`src/rtl/kbd_pkg.sv`:
```
// Shared constants for the keyboard character buffer: CPU register
// addresses, STATUS bit positions and the ASCII codes with special meaning.
package kbd_pkg;

  typedef enum logic [1:0] {
    KBD_A_DATA   = 2'd0,
    KBD_A_STATUS = 2'd1,
    KBD_A_COUNT  = 2'd2,
    KBD_A_RSVD   = 2'd3
  } kbd_addr_e;

  localparam int ST_IRQ  = 1;
  localparam int ST_FULL = 2;
  localparam int ST_OVF  = 3;

  localparam logic [7:0] ASCII_BS  = 8'h08;
  localparam logic [7:0] ASCII_NUL = 8'h00;

endpackage

```
`src/rtl/kbd_fifo_ctrl_if.sv`:
```
// Keyboard/CPU side bus of the character buffer. The master drives the
// keyboard strobe and the CPU read strobe; the slave (the controller)
// returns read data and the irq/full flags.
interface kbd_fifo_ctrl_if #(
  parameter int DW = 8
);

  logic          key_valid;
  logic [DW-1:0] key_ascii;
  logic          cpu_rd;
  logic [1:0]    cpu_addr;
  logic [DW-1:0] cpu_rdata;
  logic          irq;
  logic          full;

  modport master (
    output key_valid, key_ascii, cpu_rd, cpu_addr,
    input  cpu_rdata, irq, full
  );

  modport slave (
    input  key_valid, key_ascii, cpu_rd, cpu_addr,
    output cpu_rdata, irq, full
  );

endinterface

```
`src/rtl/kbd_fifo_mem.sv`:
```
// Character storage for the keyboard FIFO: DEPTH x DW register array with
// one synchronous write port and one asynchronous read port. The array has
// no reset; validity of its contents is tracked by the controller's pointers.
module kbd_fifo_mem #(
  parameter int AW = 4,
  parameter int DW = 8
) (
  input  logic          clk,
  input  logic          i_we,
  input  logic [AW-1:0] i_waddr,
  input  logic [DW-1:0] i_wdata,
  input  logic [AW-1:0] i_raddr,
  output logic [DW-1:0] o_rdata
);

  logic [DW-1:0] r_mem [2**AW];

  // Store a character at the write pointer whenever the controller accepts a push
  always_ff @(posedge clk) begin
    if (i_we) begin
      r_mem[i_waddr] <= i_wdata;
    end
  end

  assign o_rdata = r_mem[i_raddr];

endmodule

```
`src/rtl/kbd_fifo_ctrl.sv`:
```
// Keyboard character buffer controller: circular FIFO between the
// scancode-to-ASCII stage and the CPU, with a DATA/STATUS/COUNT register
// window. Optional feature macro: KBD_BACKSPACE_EN (a pushed 0x08 retracts
// the newest unread character instead of being stored).
module kbd_fifo_ctrl
  import kbd_pkg::*;
#(
  parameter int AW = 4,
  parameter int DW = 8
) (
  input  logic            clk,
  input  logic            clr,
  kbd_fifo_ctrl_if.slave  bus
);

  localparam int          DEPTH    = 1 << AW;
  localparam logic [AW:0] LP_DEPTH = (AW+1)'(DEPTH);
  localparam logic [AW:0] LP_ONE   = (AW+1)'(1);

  logic [AW-1:0] r_rd_ptr;
  logic [AW-1:0] r_wr_ptr;
  logic [AW:0]   r_count;
  logic          r_ovf;
  logic [DW-1:0] r_rdata;
  logic          r_irq;
  logic          r_full;

  logic          w_pop_req;
  logic          w_status_rd;
  logic          w_not_empty;
  logic          w_full_now;
  logic          w_key_bs;
  logic          w_push_req;
  logic          w_bs_req;
  logic          w_pop;
  logic          w_push;
  logic          w_bs;
  logic          w_ovf_set;
  logic          w_ovf_nxt;
  logic [AW:0]   w_count_nxt;
  logic [AW-1:0] w_wr_ptr_nxt;
  logic [AW-1:0] w_rd_ptr_nxt;
  logic [DW-1:0] w_mem_rdata;
  logic [DW-1:0] w_status;
  logic [DW-1:0] w_rdata_nxt;

  assign w_pop_req   = bus.cpu_rd && (bus.cpu_addr == KBD_A_DATA);
  assign w_status_rd = bus.cpu_rd && (bus.cpu_addr == KBD_A_STATUS);
  assign w_not_empty = (r_count != '0);
  assign w_full_now  = (r_count == LP_DEPTH);

`ifdef KBD_BACKSPACE_EN
  assign w_key_bs = (bus.key_ascii == DW'(ASCII_BS));
`else
  assign w_key_bs = 1'b0;
`endif

  assign w_push_req = bus.key_valid && !w_key_bs;
  assign w_bs_req   = bus.key_valid && w_key_bs;

  // A pop only happens with data present; a full FIFO still accepts a push
  // when a pop frees the slot in the same cycle. A backspace needs an unread
  // character left over after any simultaneous pop, so the pop wins at count 1.
  assign w_pop     = w_pop_req && w_not_empty;
  assign w_push    = w_push_req && (!w_full_now || w_pop);
  assign w_bs      = w_bs_req && (w_pop ? (r_count > LP_ONE) : w_not_empty);
  assign w_ovf_set = w_push_req && w_full_now && !w_pop;

  // Overflow flag: sticky, cleared by a STATUS read, but a new overflow wins
  always_comb begin
    w_ovf_nxt = r_ovf;
    if (w_ovf_set) begin
      w_ovf_nxt = 1'b1;
    end else if (w_status_rd) begin
      w_ovf_nxt = 1'b0;
    end
  end

  // Next pointers and count from the accepted push, pop and backspace
  always_comb begin
    w_count_nxt  = r_count;
    w_wr_ptr_nxt = r_wr_ptr;
    w_rd_ptr_nxt = r_rd_ptr;
    if (w_push) begin
      w_count_nxt  = w_count_nxt + LP_ONE;
      w_wr_ptr_nxt = r_wr_ptr + AW'(1);
    end
    if (w_bs) begin
      w_count_nxt  = w_count_nxt - LP_ONE;
      w_wr_ptr_nxt = r_wr_ptr - AW'(1);
    end
    if (w_pop) begin
      w_count_nxt  = w_count_nxt - LP_ONE;
      w_rd_ptr_nxt = r_rd_ptr + AW'(1);
    end
  end

  // CPU read mux; status shows the flags as they stood before this edge
  always_comb begin
    w_status         = '0;
    w_status[ST_IRQ]  = r_irq;
    w_status[ST_FULL] = r_full;
    w_status[ST_OVF]  = r_ovf;
    w_rdata_nxt      = r_rdata;
    if (bus.cpu_rd) begin
      case (bus.cpu_addr)
        KBD_A_DATA:   w_rdata_nxt = w_pop ? w_mem_rdata : DW'(ASCII_NUL);
        KBD_A_STATUS: w_rdata_nxt = w_status;
        KBD_A_COUNT:  w_rdata_nxt = DW'(r_count);
        default:      w_rdata_nxt = DW'(ASCII_NUL);
      endcase
    end
  end

  // State registers; irq/full are registered from the post-edge count
  always_ff @(posedge clk or posedge clr) begin
    if (clr) begin
      r_rd_ptr <= '0;
      r_wr_ptr <= '0;
      r_count  <= '0;
      r_ovf    <= 1'b0;
      r_rdata  <= '0;
      r_irq    <= 1'b0;
      r_full   <= 1'b0;
    end else begin
      r_rd_ptr <= w_rd_ptr_nxt;
      r_wr_ptr <= w_wr_ptr_nxt;
      r_count  <= w_count_nxt;
      r_ovf    <= w_ovf_nxt;
      r_rdata  <= w_rdata_nxt;
      r_irq    <= (w_count_nxt != '0);
      r_full   <= (w_count_nxt == LP_DEPTH);
    end
  end

  kbd_fifo_mem #(
    .AW (AW),
    .DW (DW)
  ) u_mem (
    .clk     (clk),
    .i_we    (w_push),
    .i_waddr (r_wr_ptr),
    .i_wdata (bus.key_ascii),
    .i_raddr (r_rd_ptr),
    .o_rdata (w_mem_rdata)
  );

  assign bus.cpu_rdata = r_rdata;
  assign bus.irq       = r_irq;
  assign bus.full      = r_full;

endmodule

```
`src/flat_wrapper.sv`:
```
// flat-port wrapper written by rule: the top's interface ports become plain ports
module kbd_fifo_ctrl_flat import kbd_pkg::*;
#(
  parameter int AW = 4,
  parameter int DW = 8
)
  (clk, clr, bus_key_valid, bus_key_ascii, bus_cpu_rd, bus_cpu_addr, bus_cpu_rdata, bus_irq, bus_full);
  kbd_fifo_ctrl_if #(.DW(DW)) bus_i ();
  input  logic clk;
  input  logic clr;
  input wire logic [$bits(bus_i.key_valid)-1:0] bus_key_valid;
  input wire logic [$bits(bus_i.key_ascii)-1:0] bus_key_ascii;
  input wire logic [$bits(bus_i.cpu_rd)-1:0] bus_cpu_rd;
  input wire logic [$bits(bus_i.cpu_addr)-1:0] bus_cpu_addr;
  output wire logic [$bits(bus_i.cpu_rdata)-1:0] bus_cpu_rdata;
  output wire logic [$bits(bus_i.irq)-1:0] bus_irq;
  output wire logic [$bits(bus_i.full)-1:0] bus_full;
  assign bus_i.key_valid = bus_key_valid;
  assign bus_i.key_ascii = bus_key_ascii;
  assign bus_i.cpu_rd = bus_cpu_rd;
  assign bus_i.cpu_addr = bus_cpu_addr;
  assign bus_cpu_rdata = bus_i.cpu_rdata;
  assign bus_irq = bus_i.irq;
  assign bus_full = bus_i.full;
  kbd_fifo_ctrl #(.AW(AW), .DW(DW)) u_core (.clk(clk), .clr(clr), .bus(bus_i));
endmodule
```
`config.mk`:
```
export PLATFORM = ihp-sg13g2
export DESIGN_NAME = kbd_fifo_ctrl_flat
export DESIGN_NICKNAME = d
export VERILOG_FILES = /design/src/rtl/kbd_pkg.sv /design/src/rtl/kbd_fifo_ctrl_if.sv /design/src/rtl/kbd_fifo_mem.sv /design/src/rtl/kbd_fifo_ctrl.sv /design/src/flat_wrapper.sv
export SDC_FILE = /design/constraint.sdc
export NUM_CORES = 1
export LEC_CHECK = 0
export BUFFER_PORTS_ARGS = -buffer_cell sg13g2_buf_2
export CORE_UTILIZATION = 29
export CTS_BUF_LIST = sg13g2_buf_16
export CTS_CLUSTER_SIZE = 7
export DETAILED_ROUTE_END_ITERATION = 12
export PLACE_DENSITY = 0.48
export SYNTH_ARGS = -nofsm -noshare
export SYNTH_HDL_FRONTEND = slang
export SYNTH_SLANG_ARGS = --single-unit
```
`constraint.sdc`:
```
create_clock -name clk -period 1.3 [get_ports clk]
set_input_delay 0.065 -clock clk [delete_from_list [all_inputs] [get_ports clk]]
set_output_delay 0.065 -clock clk [all_outputs]
set_load 0.005 [all_outputs]
```
`ihp-sg13g2_excerpts/config.mk`:
```
# From ihp-sg13g2/config.mk (excerpt)
# The design's config.mk overrides what is set with ?=.
export DONT_USE_CELLS += \
sg13g2_lgcp_1 \
sg13g2_sighold \
sg13g2_slgcp_1 \
sg13g2_dfrbp_2
export CORE_MARGIN ?= 17.5
export PLACE_DENSITY ?= 0.65
export MIN_ROUTING_LAYER    ?= Metal2
export MAX_ROUTING_LAYER    ?= Metal5
```
`ihp-sg13g2_excerpts/tech.lef`:
```
# From ihp-sg13g2/lef/sg13g2_tech.lef (excerpt)
LAYER Metal2
  TYPE ROUTING ;
  DIRECTION VERTICAL ;
  PITCH 0.48 ;
  WIDTH 0.20 ;
END Metal2
LAYER Metal3
  TYPE ROUTING ;
  DIRECTION HORIZONTAL ;
  PITCH 0.42 ;
  WIDTH 0.20 ;
END Metal3
LAYER Metal4
  TYPE ROUTING ;
  DIRECTION VERTICAL ;
  PITCH 0.48 ;
  WIDTH 0.20 ;
END Metal4
LAYER Metal5
  TYPE ROUTING ;
  DIRECTION HORIZONTAL ;
  PITCH 0.42 ;
  WIDTH 0.20 ;
END Metal5
# From ihp-sg13g2/lef/sg13g2_stdcell.lef (excerpt)
SITE CoreSite
  CLASS CORE ;
  SIZE 0.48 BY 3.78 ;
END CoreSite
```
`ihp-sg13g2_excerpts/setRC.tcl`:
```
# From ihp-sg13g2/setRC.tcl (excerpt)
# Resistance in kohm and capacitance in pF, per um of wire. Final timing uses extracted values instead.
set_layer_rc -layer Metal2 -resistance 2.53519E-03 -capacitance 1.69121E-04
set_layer_rc -layer Metal3 -resistance 1.54329E-03 -capacitance 1.82832E-04
set_layer_rc -layer Metal4 -resistance 6.31424E-04 -capacitance 1.66454E-04
set_layer_rc -layer Metal5 -resistance 6.84051E-04 -capacitance 8.57431E-05
set_wire_rc -signal -resistance 2.07259E-03 -capacitance 1.73072E-04
set_wire_rc -clock -resistance 2.48603E-03 -capacitance 1.44812E-04
```
`ihp-sg13g2_excerpts/cells.lib`:
```
/* Parts of the Liberty data used for synthesis and timing (excerpt, values as in the source). It
   holds, for a selection of cell families, the type with the most instances after synthesis (run
   1). Some cells of the worst setup path after synthesis (run 1) are included. Delay tables are
   given for some arcs of that path, cut to the rows and columns near its slews and loads. Of an
   arc's conditions, only those that set its delay on the path are kept. Other cells, attributes and
   tables are omitted. */
/* ihp-sg13g2/lib/sg13g2_stdcell_typ_1p20V_25C.lib */
library (sg13g2_stdcell_typ_1p20V_25C) {
  delay_model : table_lookup;
  capacitive_load_unit (1,pf);
  leakage_power_unit : "1pW";
  time_unit : "1ns";
  voltage_unit : "1V";
  input_threshold_pct_fall : 50;
  input_threshold_pct_rise : 50;
  nom_temperature : 25;
  nom_voltage : 1.2;
  output_threshold_pct_fall : 50;
  output_threshold_pct_rise : 50;
  slew_lower_threshold_pct_fall : 20;
  slew_lower_threshold_pct_rise : 20;
  slew_upper_threshold_pct_fall : 80;
  slew_upper_threshold_pct_rise : 80;
  operating_conditions (sg13g2_stdcell_typ_1p20V_25C) {
    process : 1;
    temperature : 25;
    voltage : 1.2;
  }
  lu_table_template (TIMING_DELAY_7x7ds1) {
    variable_1 : input_net_transition;
    variable_2 : total_output_net_capacitance;
  }
  cell (sg13g2_a21oi_1) {
    area : 9.072;
    pin (Y) {
      direction : "output";
      function : "!((A1*A2)+B1)";
      timing () {
        related_pin : "A2";
        timing_sense : negative_unate;
        timing_type : combinational;
        cell_fall (TIMING_DELAY_7x7ds1) {
          index_1 ("0.0186, 0.0966, 0.174");
          index_2 ("0.001, 0.0234");
          values ( \
            "0.0437264, 0.138243", \
            "0.0725252, 0.175583", \
            "0.0914559, 0.207923" \
          );
        }
      }
    }
    pin (A1) {
      direction : "input";
      capacitance : 0.00301392;
    }
    pin (A2) {
      direction : "input";
      capacitance : 0.00304949;
    }
    pin (B1) {
      direction : "input";
      capacitance : 0.00287829;
    }
  }
  cell (sg13g2_a22oi_1) {
    area : 10.8486;
    cell_leakage_power : 138.865;
    pin (Y) {
      direction : "output";
      function : "!((A1*A2)+(B1*B2))";
    }
    pin (A1) {
      direction : "input";
      capacitance : 0.00310361;
    }
    pin (A2) {
      direction : "input";
      capacitance : 0.00309569;
    }
    pin (B1) {
      direction : "input";
      capacitance : 0.00303787;
    }
    pin (B2) {
      direction : "input";
      capacitance : 0.00301539;
    }
  }
  cell (sg13g2_buf_1) {
    area : 7.2576;
    cell_leakage_power : 110.317;
    pin (X) {
      direction : "output";
      function : "A";
      timing () {
        related_pin : "A";
        timing_sense : positive_unate;
        timing_type : combinational;
        cell_rise (TIMING_DELAY_7x7ds1) {
          index_1 ("0.0186, 0.0966");
          index_2 ("0.001, 0.0234");
          values ( \
            "0.0497009, 0.115315", \
            "0.0829743, 0.149228" \
          );
        }
      }
    }
    pin (A) {
      direction : "input";
      capacitance : 0.00226339;
    }
  }
  cell (sg13g2_buf_2) {
    area : 9.072;
    pin (X) {
      direction : "output";
      function : "A";
      timing () {
        related_pin : "A";
        timing_sense : positive_unate;
        timing_type : combinational;
        cell_rise (TIMING_DELAY_7x7ds1) {
          index_1 ("0.0186, 0.0966, 0.174, 0.3294");
          index_2 ("0.0468, 0.078, 0.1296, 0.216");
          values ( \
            "0.126202, 0.169967, 0.241918, 0.362315", \
            "0.164723, 0.20844, 0.280341, 0.400506", \
            "0.190429, 0.234213, 0.306203, 0.42641", \
            "0.229717, 0.272788, 0.344359, 0.46425" \
          );
        }
      }
    }
    pin (A) {
      direction : "input";
      capacitance : 0.00261926;
    }
  }
  cell (sg13g2_dfrbpq_1) {
    area : 48.9888;
    cell_leakage_power : 510.516;
    pin (Q) {
      direction : "output";
      function : "IQ";
      timing () {
        related_pin : "CLK";
        timing_sense : non_unate;
        timing_type : rising_edge;
        cell_rise (TIMING_DELAY_7x7ds1) {
          index_1 ("0.0186, 0.0966");
          index_2 ("0.001, 0.0234");
          values ( \
            "0.156312, 0.221556", \
            "0.193883, 0.259702" \
          );
        }
      }
    }
    pin (CLK) {
      direction : "input";
      capacitance : 0.00276968;
    }
    pin (D) {
      direction : "input";
      capacitance : 0.00141962;
    }
    pin (RESET_B) {
      direction : "input";
      capacitance : 0.00508666;
    }
    ff (IQ,IQN) {
      clear : "RESET_B'";
      clocked_on : "CLK";
      next_state : "D";
    }
  }
  cell (sg13g2_mux2_1) {
    area : 18.144;
    cell_leakage_power : 246.339;
    pin (X) {
      direction : "output";
      function : "(!S*A0)+(S*A1)";
    }
    pin (A0) {
      direction : "input";
      capacitance : 0.00278055;
    }
    pin (A1) {
      direction : "input";
      capacitance : 0.00288461;
    }
    pin (S) {
      direction : "input";
      capacitance : 0.00505031;
    }
  }
  cell (sg13g2_mux4_1) {
    area : 38.1024;
    pin (X) {
      direction : "output";
      function : "(A0*(!S0*!S1))+(A1*(S0*!S1))+(A2*(!S0*S1))+(A3*(S0*S1))";
      timing () {
        related_pin : "S0";
        timing_sense : negative_unate;
        timing_type : combinational;
        when : "(A2 * !A3 * S1)";
        cell_fall (TIMING_DELAY_7x7ds1) {
          index_1 ("0.0186, 0.0966, 0.174");
          index_2 ("0.001, 0.0234");
          values ( \
            "0.194835, 0.275779", \
            "0.234428, 0.315231", \
            "0.259685, 0.3404" \
          );
        }
      }
    }
    pin (A0) {
      direction : "input";
      capacitance : 0.0027824;
    }
    pin (A1) {
      direction : "input";
      capacitance : 0.00275974;
    }
    pin (A2) {
      direction : "input";
      capacitance : 0.00278105;
    }
    pin (A3) {
      direction : "input";
      capacitance : 0.00284281;
    }
    pin (S0) {
      direction : "input";
      capacitance : 0.00824878;
    }
    pin (S1) {
      direction : "input";
      capacitance : 0.00501805;
    }
  }
  cell (sg13g2_nand2b_1) {
    area : 9.072;
    pin (Y) {
      direction : "output";
      function : "!(!A_N*B)";
      timing () {
        related_pin : "A_N";
        timing_sense : positive_unate;
        timing_type : combinational;
        cell_fall (TIMING_DELAY_7x7ds1) {
          index_1 ("0.0186, 0.0966, 0.174");
          index_2 ("0.001, 0.0234");
          values ( \
            "0.0626503, 0.158686", \
            "0.0948581, 0.191487", \
            "0.11484, 0.211766" \
          );
        }
      }
    }
    pin (A_N) {
      direction : "input";
      capacitance : 0.00224218;
    }
    pin (B) {
      direction : "input";
      capacitance : 0.00302537;
    }
  }
  cell (sg13g2_nor2_1) {
    area : 7.2576;
    cell_leakage_power : 82.9235;
    pin (Y) {
      direction : "output";
      function : "!(A+B)";
    }
    pin (A) {
      direction : "input";
      capacitance : 0.00304068;
    }
    pin (B) {
      direction : "input";
      capacitance : 0.00291906;
    }
  }
}
```
### The excerpt's cells in the synthesized netlist (run 1)

Cells by type:

| cell type | count | area (um2) |
|---|---|---|
| dfrbpq_1 | 152 | 7446.3 |
| mux2_1 | 130 | 2358.7 |
| mux4_1 | 34 | 1295.5 |
| buf_1 | 29 | 210.5 |
| nor2_1 | 25 | 181.4 |
| a22oi_1 | 17 | 184.4 |
| nand2b_1 | 10 | 90.7 |
| buf_2 | 8 | 72.6 |
| a21oi_1 | 7 | 63.5 |
| types not in the excerpt (22) | 109 | 1206.6 |
| total | 521 | 13110.2 |

### Cell delays on the worst setup path before layout (run 1)

Ideal clock, no wire load.

| start of the path | value |
|---|---|
| path kind | reg2reg |
| clock arrival at the launching flip-flop | 0.0000 ns |

Arcs:

| cell type | arc | edge in and out | slew at the input (ns) | fanout | load capacitance (pF) | cell delay (ns) | output arrival (ns) |
|---|---|---|---|---|---|---|---|
| dfrbpq_1 | CLK -> Q | rise -> rise | 0.0000 | 1 | 0.0023 | 0.1511 | 0.1511 |
| buf_1 | A -> X | rise -> rise | 0.0221 | 3 | 0.0152 | 0.0927 | 0.2438 |
| buf_2 | A -> X | rise -> rise | 0.0710 | 10 | 0.0911 | 0.2141 | 0.4579 |
| buf_2 | A -> X | rise -> rise | 0.1937 | 10 | 0.0686 | 0.2260 | 0.6839 |
| mux4_1 | S0 -> X | rise -> fall | 0.1493 | 1 | 0.0029 | 0.2585 | 0.9424 |
| a22oi_1 | B1 -> Y | fall -> rise | 0.0395 | 1 | 0.0031 | 0.0777 | 1.0201 |
| a21oi_1 | A2 -> Y | rise -> fall | 0.0692 | 1 | 0.0022 | 0.0678 | 1.0879 |
| nand2b_1 | A_N -> Y | fall -> fall | 0.0428 | 1 | 0.0014 | 0.0745 | 1.1624 |

| at the end point | value |
|---|---|
| arrival time | 1.1624 ns |
| data required time | 1.1788 ns |
| setup slack | 0.0164 ns |

==> results of run 1 <==
## cells in the final DEF, fill, tap and decap left out, types with 3 or more instances in the layout
cell type and count:
buf_8 19, o21ai_1 13, nand2b_1 8, buf_16 49, and2_1 8, nor3_1 3, nor2_1 23, or2_1 3
mux2_1 130, buf_4 3, nand4_1 3, inv_1 16, a22oi_1 17, buf_1 53, nand2_1 15, nand3_1 7
nor2b_1 8, buf_2 38, xnor2_1 9, mux4_1 34, xor2_1 3, dfrbpq_1 151, tiehi 128, a21oi_1 7
## worst max-delay path, stage by stage (launching register included)
cell and delay [ns]:
dfrbpq_2 0.18, nor4_2 0.17, nand2_2 0.10, buf_8 0.10, o21ai_1 0.09, buf_2 0.12
nand2b_1 0.09, buf_8 0.11, mux2_1 0.17
## cell families after synthesis
logic type,after synthesis,synth area share
other,1,0.000554
DFF,152,0.568
xor gates and xnor gates,12,0.0133
buffers and inverters,64,0.0508
AOI/OAI and AO/OA,39,0.0300
muxes,164,0.279
and+or+nand+nor,89,0.0587
## cells in the mapped netlist (2+ instances only)
| cell | n | area (sq um) |
|---|---|---|
| o21ai_1 | 13 | 118 |
| xnor2_1 | 9 | 131 |
| nor2b_1 | 8 | 72.6 |
| nand2_1 | 15 | 109 |
| nand3_1 | 7 | 63.5 |
| xor2_1 | 3 | 43.5 |
| buf_1 | 29 | 210 |
| dfrbpq_1 | 152 | 7450 |
| nand4_1 | 3 | 32.7 |
| a22oi_1 | 17 | 184 |
| nand2b_1 | 10 | 90.7 |
| or2_1 | 3 | 27.2 |
| and2_1 | 8 | 72.6 |
| nor2_1 | 25 | 181 |
| a21oi_1 | 7 | 63.5 |
| inv_1 | 8 | 43.5 |
| buf_8 | 7 | 165 |
| buf_2 | 8 | 72.6 |
| mux4_1 | 34 | 1300 |
| nor3_1 | 3 | 27.2 |
| mux2_1 | 130 | 2360 |
| buf_4 | 12 | 174 |
| nor4_1 | 2 | 21.8 |
## area by class of cell
class / instances / area (sq um)
repair buffers: 115 / 1250
fillers: 2673 / 27200
tie cells: 128 / 929
flip-flops and latches: 152 / 7450
clock inverters: 8 / 43.5
multi-input cells: 304 / 5010
inverters: 8 / 43.5
clock buffers: 49 / 2220
## through the flow
step	power [mW]	util	setup WS [ns]	hold slack, ns
final	22.4	0.384	0.0409	0.0197
after CTS	22.5	0.382	-0.00312	0.00279
after global placement	14.9	0.330	0.0228	0.284
after global routing	23.3	0.384	-0.0297	0.00415
after floorplan	13.6	-	0.0164	0.201
after detailed placement	15.0	0.330	0.0126	0.288
## metal layers
metal   global-route usage  up-vias  routed length [um]
Metal1                   -     2398                   -
Metal2               0.133     1978               13200
Metal3              0.0942       35               11600
Metal4                   0        0                 290
Metal5                   0        -                   0
## what timing repair did
| action | CTS | global route |
|---|---|---|
| setup buffers | 0 | 6 |
| endpoints found under the hold margin | 1 | 1 |
| gates resized for setup | 2 | 6 |
| endpoints found under the setup margin | 3 | 117 |
| pin swaps | 3 | 4 |
| hold buffers | 1 | 1 |
## power by group
part           switching (mW)  internal (mW)  total, mW
clock network            1.95           5.47       7.43
registers               0.799           9.24       10.0
logic                    1.88           3.07       4.95
## flip-flops by register name, indices dropped and copies added, names as in the netlist
name,flops
u_core.bus.full,1
u_core.bus.irq,1
u_core.r_ovf,1
u_core.r_count,5
u_core.u_mem.r_mem,128
u_core.r_wr_ptr,4
u_core.r_rd_ptr,4
u_core.bus.cpu_rdata,8
## worst max path at each step
stage                                     endpoint  slack (ns)  cells after the start
after floorplan            u_core.bus.cpu_rdata[3]        0.02                      7
after global placement    u_core.u_mem.r_mem[7][1]        0.02                      6
after detailed placement  u_core.u_mem.r_mem[1][4]        0.01                      7
after CTS                 u_core.u_mem.r_mem[1][2]      -0.003                      7
after global routing      u_core.u_mem.r_mem[0][7]       -0.03                      8
final                     u_core.u_mem.r_mem[0][3]        0.04                      8
==> qor.yml, run 1 <==
r2r_cells: 8
status: "complete, but fails checks"
ys_seq_elements: 152
dr_total_vias: 4411
rsz0062_at_grt: "true"
powerDensity_nw_per_um2: 1320
synth_flop_cell: "dfrbpq_1"
grt_pass1_wl_mm: 37.7
violations: "fanout limit"
synth.distinct_cells: 31
path_class: "reg -> reg"
design.die.area_sq_um: 61300
vias_per_cell: 5.77
fin_area_sq_um: 17000
clk_latency_ns: 0.29
tightest_slew_ns: 0.361
route.detailed.drc: 0
crit_fanout: 8
r2r-end: "u_core.u_mem.r_mem[0][3]"
grt_pass1_vias: 4939
dpl.hpwl_mm: 17.9
post-route-period-util: 0.969
dieHeight_um: 248
htree_levels: 5
maxSlewViolCount: 0
finalSetupTns_ns: 0
stdcell_count: 764
core_sq_um: 44100
min_to: "u_core.u_mem.r_mem[8][6]"
yosys_warnings: 1
max_cap_violations: 0
place_area_sq_um: 14600
hold_start: "bus_key_ascii[6]"
rows: 55
layout.nets: 772
routabilityCongestion: 0.444
finClkSkew_ns: 0.00367
clk_pin_slew_worst_paths_ns: 0.02
cts_made_buffers: 49
cp.arrival_ns: 1.42
min_path_cells: 2
syn_inst: 521
io_pins: 24
grt_max_degree: 17
start_util: 0.297
cts.path.max_buffers: 3
diodes: 0
drive_gt1_frac: 0.153
setup_viol: 0
r2r_start: "u_core.r_count[1]"
crit_start: "u_core.r_count[1]"
grt_util_all_layers: 0.0558
first_pass_iters: 4
ys_seq_area_frac: 0.568
antenna_found_initial: 0
cts_tree: "done"
gr-total-overflow: 0
required_ns: 1.46
maxSlewHeadroom: 0.856
drv_fanout: 1
drt_iter0_drc: 173
cts_sinks: 152
wl_per_cell_um: 32.8
fmax_mhz: 794
cp-start-kind: "register"
die_w_um: 248
end_kind: "register"
portBuffers: 23
cts_root_buf: "buf_16"
peakVddDrop_uv: 14800
wirelength_mm: 25.1
dp.cells: 699
n_tap_cell: 0
avgSynthCellArea_sq_um: 25.2
ant_nets: 0
holdCritPathClass: "in -> reg"
synth_area_sq_um: 13100
finalHoldViolCount: 0
fin_crit_ns: 1.26
area_delta_synth_final_pct: 29.3
total_leakage_power_nw: 1830
rrSetupSlack_ns: 0.04
Note: power is estimated with default switching activity, not from simulation.
==> inputs of run 2 (changes only) <==
Settings changed: HOLD_SLACK_MARGIN from default to 0.03.
==> run 2 against run 1 <==
  * The run still ends with fanout limit unresolved
  * Setup slack better by 0.0013 ns
  * Routed wire length rose by 0.14%
  * Clock skew about the same
  * Critical path type unchanged
  * Largest cell class unchanged
  * Largest power group unchanged
==> qor.yml, run 2 (synthesized netlist as in run 1, its figures left out) <==
wl_per_cell_um: 32.6
drt_iter0_drc: 169
dieHeight_um: 248
status: "complete, but fails checks"
gr-total-overflow: 0
finalHoldViolCount: 0
path_class: "reg -> reg"
die_w_um: 248
p_int_mw: 17.8
clk_latency_ns: 0.29
switching_share: 0.207
dr_total_vias: 4432
p_switching_mw: 4.64
fill_cells: 2670
wirelength_mm: 25.1
largest_reg_flops: 128
routabilityCongestion: 0.444
vias_per_cell: 5.76
first_pass_iters: 4
setup_viol: 0
cts_made_buffers: 49
peakVddDrop_uv: 14800
cts_tree: "done"
drv_fanout: 1
grt_util_all_layers: 0.0558
rrSetupSlack_ns: 0.04
finClkSkew_ns: 0.00346
rows: 55
end_kind: "register"
grt_pass1_vias: 4962
n_tap_cell: 0
ant_nets: 0
crit_fanout: 8
design.die.area_sq_um: 61300
diodes: 0
route.detailed.drc: 0
holdCritPathClass: "in -> reg"
area_delta_synth_final_pct: 30.1
htree_levels: 5
crit_start: "u_core.r_count[1]"
grt_max_degree: 17
cts_root_buf: "buf_16"
fin_crit_ns: 1.26
core_sq_um: 44100
crit_end: "u_core.u_mem.r_mem[0][3]"
p_clk_frac: 0.331
fmax_mhz: 795
antenna_found_initial: 0
dpl.hpwl_mm: 17.9
power_frac_seq: 0.448
r2r_cells: 8
required_ns: 1.46
layout.nets: 778
powerDensity_nw_per_um2: 1320
maxSlewHeadroom: 0.897
grt_pass1_wl_mm: 37.8
post-route-period-util: 0.967
maxSlewViolCount: 0
io_pins: 24
fin_util: 0.387
final_cell_mix: "151 x dfrbpq_1, 130 x mux2_1, 128 x tiehi"
drive_gt1_frac: 0.153
r2r_start: "u_core.r_count[1]"
start_util: 0.297
cp-start-kind: "register"
max_cap_violations: 0
cts_sinks: 152
portBuffers: 23
p_comb_frac: 0.221
cts.path.max_buffers: 3
clk_pin_slew_worst_paths_ns: 0.02
total_leakage_power_nw: 1820
rsz0062_at_grt: "true"
final_common_cell: "dfrbpq_1"
top_register: "u_core.u_mem.r_mem"
power_mw: 22.4
r2r-end: "u_core.u_mem.r_mem[0][3]"
tightest_slew_ns: 0.257
cp.arrival_ns: 1.42
violations: "fanout limit"
[run 2: worst min path at each step]
stage / start / endpoint / slack [ns] / depth (start not counted)
2_1_floorplan: bus_cpu_rd / u_core.bus.cpu_rdata[1] / 0.20 / 3
3_3_place_gp: bus_key_ascii[1] / u_core.u_mem.r_mem[15][1] / 0.28 / 2
3_5_place_dp: u_core.bus.cpu_rdata[0] / u_core.bus.cpu_rdata[0] / 0.29 / 2
4_1_cts: bus_cpu_addr[1] / u_core.r_ovf / 0.05 / 4
5_1_grt: bus_cpu_addr[1] / u_core.r_ovf / 0.07 / 4
6_report: bus_cpu_addr[1] / u_core.r_ovf / 0.08 / 4
[run 2: what timing repair did]
action	in CTS	in global routing
hold endpoints to repair	16	0
setup buffers	0	6
pin swaps	3	4
endpoints found under the setup margin	3	117
gates resized for setup	2	7
cloned	0	0
hold buffers	8	0
[run 2: routing by layer]
| layer | up-vias | wire length [um] | GRT usage |
|---|---|---|---|
| Metal2 | 1989 | 13300 | 0.133 |
| Metal5 | - | 0 | 0 |
| Metal3 | 32 | 11600 | 0.0941 |
| Metal1 | 2411 | - | - |
| Metal4 | 0 | 207 | 0 |
[run 2: power by group through the flow]
stage	registers (mW)	logic [mW]	clock network, mW
after floorplan	9.72	3.85	0
after detailed placement	10.1	4.89	0
after global placement	10.0	4.86	0
final	10.0	4.96	7.43
after CTS	10.1	4.96	7.50
after global routing	10.2	5.37	7.72
[run 2: critical path: stages, from the launching register on]
cell and delay (ns):
dfrbpq_2 0.18, nor4_2 0.17, nand2_2 0.10, buf_8 0.10
o21ai_1 0.09, buf_2 0.12, nand2b_1 0.10, buf_8 0.10
mux2_1 0.17
[run 2: stage by stage]
step           cell area, sq um  setup TNS, ns  cells  hold WS, ns  setup WS [ns]
2_1_floorplan             14000              0    648        0.201         0.0164
3_3_place_gp              14600              0    699        0.284         0.0228
3_5_place_dp              14600              0    699        0.288         0.0126
4_1_cts                   17000       -0.00311    764       0.0545       -0.00311
5_1_grt                   17100         -0.129    770       0.0687        -0.0268
6_report                  17100              0    770       0.0809         0.0423
[run 2: layout make-up]
cell class / count / area [sq um] / area share
tie: 128 / 929 / 0.0545
clock buffer: 49 / 2220 / 0.130
clock inverter: 8 / 43.5 / 0.00255
multi-input combinational: 304 / 5020 / 0.294
inverter: 8 / 43.5 / 0.00255
timing repair buffer: 121 / 1350 / 0.0793
sequential: 152 / 7450 / 0.437
==> inputs of run 3 (changes only) <==
Settings changed: ABC_AREA from default to 1.
==> run 3 against run 2 <==
  * The run still ends with fanout limit unresolved
  * Cell count increased by 43%
  * Power decreased by 1.3%
  * Clock power about the same
  * Routed wire length increased by 15%
  * Die area increased by 1.1%
  * Critical path depth increased by 2
  * Via count increased by 39%
  * Combinational power about the same
  * Core utilization increased by 0.23 points
  * Register-to-register slack improved by 0.02 ns
  * First-iteration DRC count increased by 32%
  * Final area increased by 3.1%
  * Critical path type unchanged
  * Largest cell class unchanged
==> qor.yml, run 3 <==
die_w_um: 249
required_ns: 1.45
htree_levels: 5
path_class: "reg -> reg"
dr_total_vias: 6141
cts_sinks: 152
antenna_found_initial: 0
post-route-period-util: 0.954
finClkSkew_ns: 0.00880
avgSynthCellArea_sq_um: 16.4
io_pins: 24
top_register: "u_core.u_mem.r_mem"
final_common_cell: "nand2_1"
crit_fanout: 8
max_cap_violations: 0
synth_compound_area_frac: 0.147
yosys_warnings: 1
grt_max_degree: 17
final_cell_mix: "159 x nand2_1, 146 x dfrbpq_1, 142 x o21ai_1"
routabilityCongestion: 0.447
tightest_slew_ns: 0.274
grt_pass1_wl_mm: 43.4
cts_made_buffers: 49
maxSlewViolCount: 0
clk_latency_ns: 0.29
cts.path.max_buffers: 3
path_cells: "inv_2 -> a21oi_1 -> nand2_2 -> nand2_2 -> nor2_2 -> buf_1 -> nand3_1 -> buf_4 -> buf_8 -> o21ai_1"
r2r-end: "u_core.u_mem.r_mem[1][5]"
synth_comb_area_leader: "simple AND/OR/NAND/NOR gates"
cp.arrival_ns: 1.39
rrSetupSlack_ns: 0.06
critPathMaxStageDelay_ns: 0.20
setup_viol: 0
dpl.hpwl_mm: 21.7
synth_area_leaders: "dfrbpq_1 56%, o21ai_1 9.7%, nand2_1 8.7%, nand3_1 5.2%, nand2b_1 3.7%"
drv_fanout: 1
ys_top_cells_by_count: "160 x nand2_1, 152 x dfrbpq_1, 142 x o21ai_1"
synth_area_sq_um: 13300
core_sq_um: 45200
cpMostUsedCell: "nand2_2"
wirelength_mm: 28.9
layout.nets: 1111
synth-xor-area-share: 0.0109
first_pass_iters: 4
rsz0062_at_grt: "true"
diodes: 0
seq_area_sq_um: 7460
drt_iter0_drc: 223
peakVddDrop_uv: 10700
wl_per_cell_um: 26.2
fin_util: 0.389
powerDensity_nw_per_um2: 1260
r2r_start: "u_core.r_count[4]"
place_area_sq_um: 14900
area_delta_synth_final_pct: 32.4
fmax_mhz: 806
end_kind: "register"
start_util: 0.294
ys_seq_elements: 152
use_metal4: 0
n_tap_cell: 0
synth.distinct_cells: 28
dieHeight_um: 249
holdCritPathClass: "in -> reg"
synth_flop_cell: "dfrbpq_1"
grt_pass1_vias: 6340
ant_nets: 0
portBuffers: 23
ys_seq_area_frac: 0.561
route.detailed.drc: 0
muxShareOfSynthArea: 0
largest_reg_flops: 128
gr-total-overflow: 0
synth_top_area_frac: 0.561
maxSlewHeadroom: 0.891
fin_area_sq_um: 17600
cts_root_buf: "buf_16"
clk_pin_slew_worst_paths_ns: 0.02
design.die.area_sq_um: 62000
finalHoldViolCount: 0
crit_start: "u_core.r_count[4]"
slowest_stage: "dfrbpq_1"
violations: "fanout limit"
drive_gt1_frac: 0.160
fin_crit_ns: 1.24
multiInputGateArea_sq_um: 4910
yosys.area_share.simple: 0.209
synth_top_area_cell: "dfrbpq_1"
crit_end: "u_core.u_mem.r_mem[1][5]"
power_mw: 22.1
use_metal2: 0.145
status: "complete, but fails checks"
rows: 56
cp-start-kind: "register"
syn_inst: 808
fill_cells: 2850
grt_use_metal3: 0.108
cts_tree: "done"
synth.most_common_cell: "nand2_1"
vias_per_cell: 5.57
r2r_cells: 10
total_leakage_power_nw: 1840
busiest_layer: "Metal2"
grt_util_all_layers: 0.0625
[run 3: cell types whose count changed in the layout (fill, tap and decap cells not counted), sizes merged, moves of 44 or more]
cell and change:
buf +56, mux2 -130, nand2 +153, nand2b +44, nand3 +69, o21ai +129
[run 3: critical path, delay by kind of cell, from the launching register on]
family                 cells  cell delay, ns
buffers and inverters      4            0.36
AND/OR/NAND/NOR            4            0.41
flip-flops                 1            0.20
AO/OA/AOI/OAI              2            0.12
[run 3: kinds of logic after synthesis]
kind of cell    count (synthesis)
compound gates                208
simple gates                  334
xor+xnor                       10
buf+inv                       103
other cells                     1
flops                         152
[run 3: cell type report]
cell class,count,share of cell area
sequential,152,0.424
timing repair buffer,173,0.102
clock inverter,8,0.00248
clock buffer,49,0.126
tie,128,0.0528
inverter,41,0.0133
multi-input combinational,552,0.279
[run 3: power breakdown]
group / switching (mW) / internal [mW]
combinational: 2.81 / 2.18
clock: 1.97 / 5.47
sequential: 0.705 / 9.00
total: 5.48 / 16.6
[run 3: worst min path at each step]
stage | from | slack, ns | depth (start not counted) | endpoint
6_report | bus_cpu_rd | 0.07 | 4 | u_core.r_ovf
2_1_floorplan | bus_cpu_rd | 0.16 | 2 | u_core.bus.cpu_rdata[3]
3_3_place_gp | u_core.u_mem.r_mem[0][3] | 0.28 | 2 | u_core.u_mem.r_mem[0][3]
4_1_cts | bus_cpu_addr[1] | 0.06 | 4 | u_core.bus.cpu_rdata[3]
5_1_grt | bus_cpu_rd | 0.06 | 4 | u_core.r_ovf
3_5_place_dp | u_core.u_mem.r_mem[0][3] | 0.28 | 2 | u_core.u_mem.r_mem[0][3]
[run 3: repair_timing]
action,4_1_cts,5_1_grt
endpoints found under the setup margin,12,77
hold buffers,4,0
cloned,0,0
hold endpoints to repair,5,0
gates resized for setup,6,37
pin swaps,3,18
setup buffers,6,18
[run 3: through the flow]
| step | std cells | setup TNS [ns] | worst slack (ns) | hold WS [ns] |
|---|---|---|---|---|
| after CTS | 1085 | 0 | 0.00214 | 0.0566 |
| after floorplan | 935 | 0 | 0.214 | 0.164 |
| after global routing | 1103 | -0.337 | -0.0378 | 0.0619 |
| after detailed placement | 1018 | -0.0995 | -0.0318 | 0.278 |
| final | 1103 | 0 | 0.0600 | 0.0694 |
| after global placement | 1018 | -0.0632 | -0.0276 | 0.276 |
[run 3: per-layer routing]
layer   vias up  wire, um  part of all wire
Metal1     3285         -                 -
Metal2     2816     15200              0.53
Metal3       40     13500              0.47
Metal4        0       205            0.0071
Metal5        -         0                 0
